`src/rtl/cpu_pkg.sv`:
```
// rtl/cpu_pkg.sv - shared CPU widths and register-address types
package cpu_pkg;

    localparam int DATA_W = 32;
    localparam int ADDR_W = 5;

    localparam logic [4:0] REG_ZERO = 5'd0;

    typedef logic [ADDR_W-1:0] reg_addr_t;
    typedef logic [DATA_W-1:0] reg_data_t;

endpackage

```
`src/rtl/reg_file_sb_if.sv`:
```
// rtl/reg_file_sb_if.sv - writeback/decode bundle between the pipeline and the register file
interface reg_file_sb_if #(
    parameter int DATA_W = cpu_pkg::DATA_W,
    parameter int ADDR_W = cpu_pkg::ADDR_W
);

    logic              wb_reg_en;
    logic [ADDR_W-1:0] wb_reg_waddr;
    logic [DATA_W-1:0] wb_reg_wdata;

    logic [ADDR_W-1:0] rf_raddr1;
    logic [ADDR_W-1:0] rf_raddr2;
    logic [DATA_W-1:0] rf_rdata1;
    logic [DATA_W-1:0] rf_rdata2;

    logic              id_rs1_used;
    logic              id_rs2_used;
    logic              id_dst_en;
    logic [ADDR_W-1:0] id_dst_addr;
    logic              id_issue;
    logic              id_stall;

    logic              sb_err;

    modport master (
        output wb_reg_en, wb_reg_waddr, wb_reg_wdata,
        output rf_raddr1, rf_raddr2,
        output id_rs1_used, id_rs2_used, id_dst_en, id_dst_addr, id_issue,
        input  rf_rdata1, rf_rdata2, id_stall, sb_err
    );

    modport slave (
        input  wb_reg_en, wb_reg_waddr, wb_reg_wdata,
        input  rf_raddr1, rf_raddr2,
        input  id_rs1_used, id_rs2_used, id_dst_en, id_dst_addr, id_issue,
        output rf_rdata1, rf_rdata2, id_stall, sb_err
    );

endinterface

```
`src/rtl/reg_file_core.sv`:
```
// rtl/reg_file_core.sv - register storage with two write-first bypassed read ports
module reg_file_core #(
    parameter int DATA_W = cpu_pkg::DATA_W,
    parameter int ADDR_W = cpu_pkg::ADDR_W
) (
    input  logic              clk,
    input  logic              resetn,
    input  logic              we,
    input  logic [ADDR_W-1:0] waddr,
    input  logic [DATA_W-1:0] wdata,
    input  logic [ADDR_W-1:0] raddr1,
    input  logic [ADDR_W-1:0] raddr2,
    output logic [DATA_W-1:0] rdata1,
    output logic [DATA_W-1:0] rdata2
);
    import cpu_pkg::*;

    localparam int NREG = 1 << ADDR_W;
    localparam logic [ADDR_W-1:0] ZERO_ADDR = ADDR_W'(REG_ZERO);

    logic [DATA_W-1:0] mem [NREG];
    logic              wr;

    // Register 0 is hardwired: its write enable is simply never raised.
    assign wr = we && (waddr != ZERO_ADDR);

    always_ff @(posedge clk or negedge resetn) begin
        if (!resetn) begin
            for (int i = 0; i < NREG; i++) begin
                mem[i] <= '0;
            end
        end else if (wr) begin
            mem[waddr] <= wdata;
        end
    end

    always_comb begin
        rdata1 = mem[raddr1];
        if (raddr1 == ZERO_ADDR) begin
            rdata1 = '0;
        end else if (wr && (waddr == raddr1)) begin
            rdata1 = wdata;
        end
    end

    always_comb begin
        rdata2 = mem[raddr2];
        if (raddr2 == ZERO_ADDR) begin
            rdata2 = '0;
        end else if (wr && (waddr == raddr2)) begin
            rdata2 = wdata;
        end
    end

endmodule

```
`src/rtl/reg_file_sb.sv`:
```
// rtl/reg_file_sb.sv - register file with per-register write-pending scoreboard and decode stall
module reg_file_sb #(
    parameter int DATA_W = cpu_pkg::DATA_W,
    parameter int ADDR_W = cpu_pkg::ADDR_W,
    parameter int CNT_W  = 2
) (
    input  logic         clk,
    input  logic         resetn,
    reg_file_sb_if.slave bus
);
    import cpu_pkg::*;

    localparam int NREG = 1 << ADDR_W;
    localparam logic [ADDR_W-1:0] ZERO_ADDR = ADDR_W'(REG_ZERO);
    localparam logic [CNT_W-1:0]  PEND_MAX  = '1;
    localparam logic [CNT_W-1:0]  PEND_ONE  = CNT_W'(1);

    logic [CNT_W-1:0] pend     [NREG];
    logic [CNT_W-1:0] pend_nxt [NREG];

    logic wb_hit;
    logic hazard1;
    logic hazard2;
    logic struct_hold;
    logic stall;
    logic inc;
    logic err_set;
    logic sb_err_q;

    reg_file_core #(
        .DATA_W (DATA_W),
        .ADDR_W (ADDR_W)
    ) u_core (
        .clk    (clk),
        .resetn (resetn),
        .we     (bus.wb_reg_en),
        .waddr  (bus.wb_reg_waddr),
        .wdata  (bus.wb_reg_wdata),
        .raddr1 (bus.rf_raddr1),
        .raddr2 (bus.rf_raddr2),
        .rdata1 (bus.rf_rdata1),
        .rdata2 (bus.rf_rdata2)
    );

    assign wb_hit = bus.wb_reg_en && (bus.wb_reg_waddr != ZERO_ADDR);

    // A last outstanding write landing this cycle is covered by the bypass path.
    always_comb begin
        hazard1 = bus.id_rs1_used && (pend[bus.rf_raddr1] != '0);
        if (pend[bus.rf_raddr1] == PEND_ONE && wb_hit && bus.wb_reg_waddr == bus.rf_raddr1) begin
            hazard1 = 1'b0;
        end
        hazard2 = bus.id_rs2_used && (pend[bus.rf_raddr2] != '0);
        if (pend[bus.rf_raddr2] == PEND_ONE && wb_hit && bus.wb_reg_waddr == bus.rf_raddr2) begin
            hazard2 = 1'b0;
        end
        struct_hold = bus.id_dst_en && (pend[bus.id_dst_addr] == PEND_MAX)
                      && !(bus.wb_reg_en && bus.wb_reg_waddr == bus.id_dst_addr);
    end

    assign stall   = bus.id_issue && (hazard1 || hazard2 || struct_hold);
    assign inc     = bus.id_issue && !stall && bus.id_dst_en && (bus.id_dst_addr != ZERO_ADDR);
    assign err_set = wb_hit && (pend[bus.wb_reg_waddr] == '0)
                     && !(inc && bus.id_dst_addr == bus.wb_reg_waddr);

    always_comb begin
        for (int r = 0; r < NREG; r++) begin
            pend_nxt[r] = pend[r];
            if (r != 0) begin
                if (inc && bus.id_dst_addr == ADDR_W'(r)) begin
                    if (!(wb_hit && bus.wb_reg_waddr == ADDR_W'(r))) begin
                        pend_nxt[r] = pend[r] + PEND_ONE;
                    end
                end else if (wb_hit && bus.wb_reg_waddr == ADDR_W'(r) && pend[r] != '0) begin
                    pend_nxt[r] = pend[r] - PEND_ONE;
                end
            end else begin
                pend_nxt[r] = '0;
            end
        end
    end

    always_ff @(posedge clk or negedge resetn) begin
        if (!resetn) begin
            for (int r = 0; r < NREG; r++) begin
                pend[r] <= '0;
            end
            sb_err_q <= 1'b0;
        end else begin
            for (int r = 0; r < NREG; r++) begin
                pend[r] <= pend_nxt[r];
            end
            if (err_set) begin
                sb_err_q <= 1'b1;
            end
        end
    end

    assign bus.id_stall = stall;
    assign bus.sb_err   = sb_err_q;

endmodule

```
`src/flat_wrapper.sv`:
```
// flat-port wrapper written by rule: the top's interface ports become plain ports
module reg_file_sb_flat import cpu_pkg::*;
#(
    parameter int DATA_W = cpu_pkg::DATA_W,
    parameter int ADDR_W = cpu_pkg::ADDR_W,
    parameter int CNT_W  = 2
)
  (clk, resetn, bus_wb_reg_en, bus_wb_reg_waddr, bus_wb_reg_wdata, bus_rf_raddr1, bus_rf_raddr2, bus_id_rs1_used, bus_id_rs2_used, bus_id_dst_en, bus_id_dst_addr, bus_id_issue, bus_rf_rdata1, bus_rf_rdata2, bus_id_stall, bus_sb_err);
  reg_file_sb_if #(.DATA_W(DATA_W), .ADDR_W(ADDR_W)) bus_i ();
  input  logic clk;
  input  logic resetn;
  input wire logic [$bits(bus_i.wb_reg_en)-1:0] bus_wb_reg_en;
  input wire logic [$bits(bus_i.wb_reg_waddr)-1:0] bus_wb_reg_waddr;
  input wire logic [$bits(bus_i.wb_reg_wdata)-1:0] bus_wb_reg_wdata;
  input wire logic [$bits(bus_i.rf_raddr1)-1:0] bus_rf_raddr1;
  input wire logic [$bits(bus_i.rf_raddr2)-1:0] bus_rf_raddr2;
  input wire logic [$bits(bus_i.id_rs1_used)-1:0] bus_id_rs1_used;
  input wire logic [$bits(bus_i.id_rs2_used)-1:0] bus_id_rs2_used;
  input wire logic [$bits(bus_i.id_dst_en)-1:0] bus_id_dst_en;
  input wire logic [$bits(bus_i.id_dst_addr)-1:0] bus_id_dst_addr;
  input wire logic [$bits(bus_i.id_issue)-1:0] bus_id_issue;
  output wire logic [$bits(bus_i.rf_rdata1)-1:0] bus_rf_rdata1;
  output wire logic [$bits(bus_i.rf_rdata2)-1:0] bus_rf_rdata2;
  output wire logic [$bits(bus_i.id_stall)-1:0] bus_id_stall;
  output wire logic [$bits(bus_i.sb_err)-1:0] bus_sb_err;
  assign bus_i.wb_reg_en = bus_wb_reg_en;
  assign bus_i.wb_reg_waddr = bus_wb_reg_waddr;
  assign bus_i.wb_reg_wdata = bus_wb_reg_wdata;
  assign bus_i.rf_raddr1 = bus_rf_raddr1;
  assign bus_i.rf_raddr2 = bus_rf_raddr2;
  assign bus_i.id_rs1_used = bus_id_rs1_used;
  assign bus_i.id_rs2_used = bus_id_rs2_used;
  assign bus_i.id_dst_en = bus_id_dst_en;
  assign bus_i.id_dst_addr = bus_id_dst_addr;
  assign bus_i.id_issue = bus_id_issue;
  assign bus_rf_rdata1 = bus_i.rf_rdata1;
  assign bus_rf_rdata2 = bus_i.rf_rdata2;
  assign bus_id_stall = bus_i.id_stall;
  assign bus_sb_err = bus_i.sb_err;
  reg_file_sb #(.DATA_W(DATA_W), .ADDR_W(ADDR_W), .CNT_W(CNT_W)) u_core (.clk(clk), .resetn(resetn), .bus(bus_i));
endmodule
```
`config.mk`:
```
export PLATFORM = asap7
export DESIGN_NAME = reg_file_sb_flat
export DESIGN_NICKNAME = d
export VERILOG_FILES = /design/src/rtl/cpu_pkg.sv /design/src/rtl/reg_file_sb_if.sv /design/src/rtl/reg_file_core.sv /design/src/rtl/reg_file_sb.sv /design/src/flat_wrapper.sv
export SDC_FILE = /design/constraint.sdc
export NUM_CORES = 2
export LEC_CHECK = 0
export ABC_AREA = 1
export BUFFER_PORTS_ARGS = -buffer_cell BUFx2_ASAP7_75t_R
export CAP_MARGIN = 15
export CORE_MARGIN = 2
export CORE_UTILIZATION = 45
export CORNER = WC
export CTS_CLUSTER_SIZE = 24
export DETAILED_ROUTE_END_ITERATION = 10
export PLACE_DENSITY = 0.74
export SKIP_CTS_REPAIR_TIMING = 1
export SYNTH_ARGS = -nofsm -noshare
export SYNTH_HDL_FRONTEND = slang
export SYNTH_SLANG_ARGS = --single-unit
```
`constraint.sdc`:
```
# times in ps, capacitances in fF
create_clock -name clk -period 1585 [get_ports clk]
set_input_delay 317 -clock clk [delete_from_list [all_inputs] [get_ports clk]]
set_output_delay 317 -clock clk [all_outputs]
set_load 1 [all_outputs]
```
==> results.ini <==
[setup_path]
crit_slowest_cell = NAND2x1
worstPathRequired_ps = 1268
start_kind = primary input
cp_top_family = buffers and inverters
rr_worst_depth = 13
path_depth = 11
slowest_delay_ps = 166
path_class = primary input to output pin
cp.arrival_ps = 1058
critical_path.endpoint_type = output pin
crit_path_frequent_cell = OAI21x1
cp.buffers_inverters = 4
path_max_fanout = 37
crit_chain = BUFx4, INVx4, NAND2x1, BUFx6f, OA22x2, AO21x1, OAI21x1, AO221x1, OAI21x1, OAI22x1, BUFx2

[clock_network]
htree_levels = 2
cts_tree = done
cts_buffer_depth = 3
clk_pin_slew_ps = 24
clock_latency_ps = 144
root_buffer = BUFx16f
clock_sinks = 1055
cts_inserted_buffers = 59

[sta]
setup_violations = 0
tns_ps = 0
hold_viol = 0
tightest_slew_ps = 300
maxSlewViolCount = 0
max_freq_mhz = 727
finalCritPeriodShare = 0.867
skew_ps = 9.53
rsz0062_at_grt = no
max_slew_margin = 0.0613
fin_crit_ps = 1375

[yosys]
synth.avg_cell_area_um2 = 0.132
synthesis.area_um2 = 989
async_flop_share = 1.00
ys_types = 37
synth_seq_cells = 1055
synth_ff_type = DFFASRHQNx1
netlist_instances = 7492
synth_top_area_frac = 0.404
synthTopCellsByArea = DFFASRHQNx1 40%, AO21x1 17%, NOR2x1 10%
ys_warn_count = 1
synth_area_leader_cell = DFFASRHQNx1
ys_seq_area_frac = 0.404

[grt]
first_global_vias = 68300
grt_first_pass_wirelength_mm = 45.1
overflow = 0
grtUsageTotal = 0.143
grt_max_degree = 78

[layout]
regArea_um2 = 400
layout.nets = 8228
fill_cells = 10500
n_antenna_cell = 0
final_common_cell = AO21x1
syn2layout_area_growth_pct = 6.65
layout_common_cells = 1927 x AO21x1, 1130 x NOR2x1, 1055 x DFFASRHQNx1, 1055 x TIEHIx1, 546 x INVx1
drive_gt1_frac = 0.0931
multi_input_comb_area_um2 = 509

[hold_path]
hold_path.class = register to register
worstHoldPathCells = 1

[power]
pwr-share-clk = 0.258
p_int_mw = 1.45
seqPwrFrac = 0.431
vdd_drop_max_mv = 1.29
power_density_mw_per_mm2 = 2080
combPwrFrac = 0.311
fin_total_pwr_mw = 2.20
p_sw_frac = 0.336
switchingPower_uw = 738
power_leakage_nw = 8840

[drt]
routedWlPerCell_um = 3.72
wl_m3_mm = 15.0
via_per_inst = 9.22
dr_wl_m4_mm = 7.38
firstDrtPassIters = 4
wl_m2_mm = 8.76
vias = 79700
drt_wl_total_mm = 32.2
drc_errors = 0
ant_nets = 0
drtIter0Drc = 2838

[die]
pin_count = 125
die-area_mm2 = 0.00259
rows = 173
die_h_um = 50.9
core_mm2 = 0.00219
initial_core_util = 0.452
chipWidth_um = 50.9

[place]
hpwlAfterDp_mm = 19.1
routabilityCongestion = 0.610
portBuffers = 124

[run_status]
status = complete, no violations

[run]
drv_cap = 0

[kinds of logic (layout without fill, tap and decap cells)]
group | Yosys count | after routing | share of synthesized area
buffers and inverters | 1312 | 984 | 0.0806
XOR/XNOR | 44 | 44 | 0.00713
flip-flops | 1055 | 1055 | 0.404
AO/OA/AOI/OAI | 3237 | 3237 | 0.338
AND/OR/NAND/NOR | 1843 | 1843 | 0.170
other | 1 | 1055 | 0.0000442
[cell type report]
class	instances	share of cell area
tie	1055	0.0437
timing repair buffer	309	0.0274
inverter	565	0.0239
multi-input combinational	5124	0.483
clock inverter	25	0.00290
tap	433	0.0120
clock buffer	85	0.0280
sequential	1055	0.379
[worst register-to-register path, stage by stage, from the launching register on]
cell,delay [ps]
DFFASRHQNx1,133
INVx1,65
OAI21x1,28
NOR2x1,25
OAI21x1,20
NAND3x1,38
NOR2x1,32
NOR2x1,27
OAI21x1,27
NAND3x2,49
NOR3x2,102
BUFx3,109
AO21x1,56
NAND2x1,17
[layer usage]
metal	share of wire	vias up	GRT usage
M5	0.031	40	0.0276
M1	-	25900	-
M3	0.47	9534	0.283
M4	0.23	870	0.0688
M7	0.00012	-	0
M6	0.0012	2	0
M2	0.27	43300	0.322
[stage by stage]
stage	setup slack [ps]	area [um^2]	util	hold WS (ps)	cells
after floorplan	482	1040	-	87.4	8546
after global placement	240	1020	0.467	91.0	8540
after detailed placement	245	1020	0.467	93.4	8540
after CTS	241	1050	0.482	93.4	8650
after global routing	214	1050	0.482	95.7	8651
final	210	1050	0.482	94.7	8651
[power by group through the flow]
| stage | sequential, mW | clock [mW] | combinational [mW] |
|---|---|---|---|
| after global routing | 0.955 | 0.584 | 0.709 |
| final | 0.947 | 0.568 | 0.683 |
| after detailed placement | 0.953 | 0 | 0.667 |
| after CTS | 0.944 | 0.565 | 0.671 |
| after global placement | 0.950 | 0 | 0.658 |
| after floorplan | 0.921 | 0 | 0.591 |
[flip-flops by register name, indices dropped and copies added, names as in the netlist]
name,cells
u_core.u_core.mem,992
u_core.bus.sb_err,1
u_core.pend,62
[final timing paths]
kind | startpoint | end | slack (ps)
min in group asynchronous | resetn | u_core.u_core.mem[406] | 205
setup reg to reg | u_core.pend[50] | u_core.pend[20] | 821
hold reg to reg | u_core.pend[3] | u_core.pend[3] | 95
max in group asynchronous | resetn | u_core.pend[45] | 980
setup / recovery | bus_rf_raddr1[1] | bus_rf_rdata1[12] | 210
hold / removal | u_core.pend[3] | u_core.pend[3] | 95
[cell usage after synthesis, types with 58 or more instances]
cell	instances
OA211x2	79
AOI21x1	334
NAND3x1	62
AOI22x1	112
OAI21x1	193
AO22x1	133
BUFx2	723
OA21x2	120
DFFASRHQNx1	1055
NOR2x1	1130
INVx1	561
AO221x1	172
AO21x1	1927
AND3x1	63
NAND2x1	427
OAI22x1	58
Power figures use the tool's default switching activity.
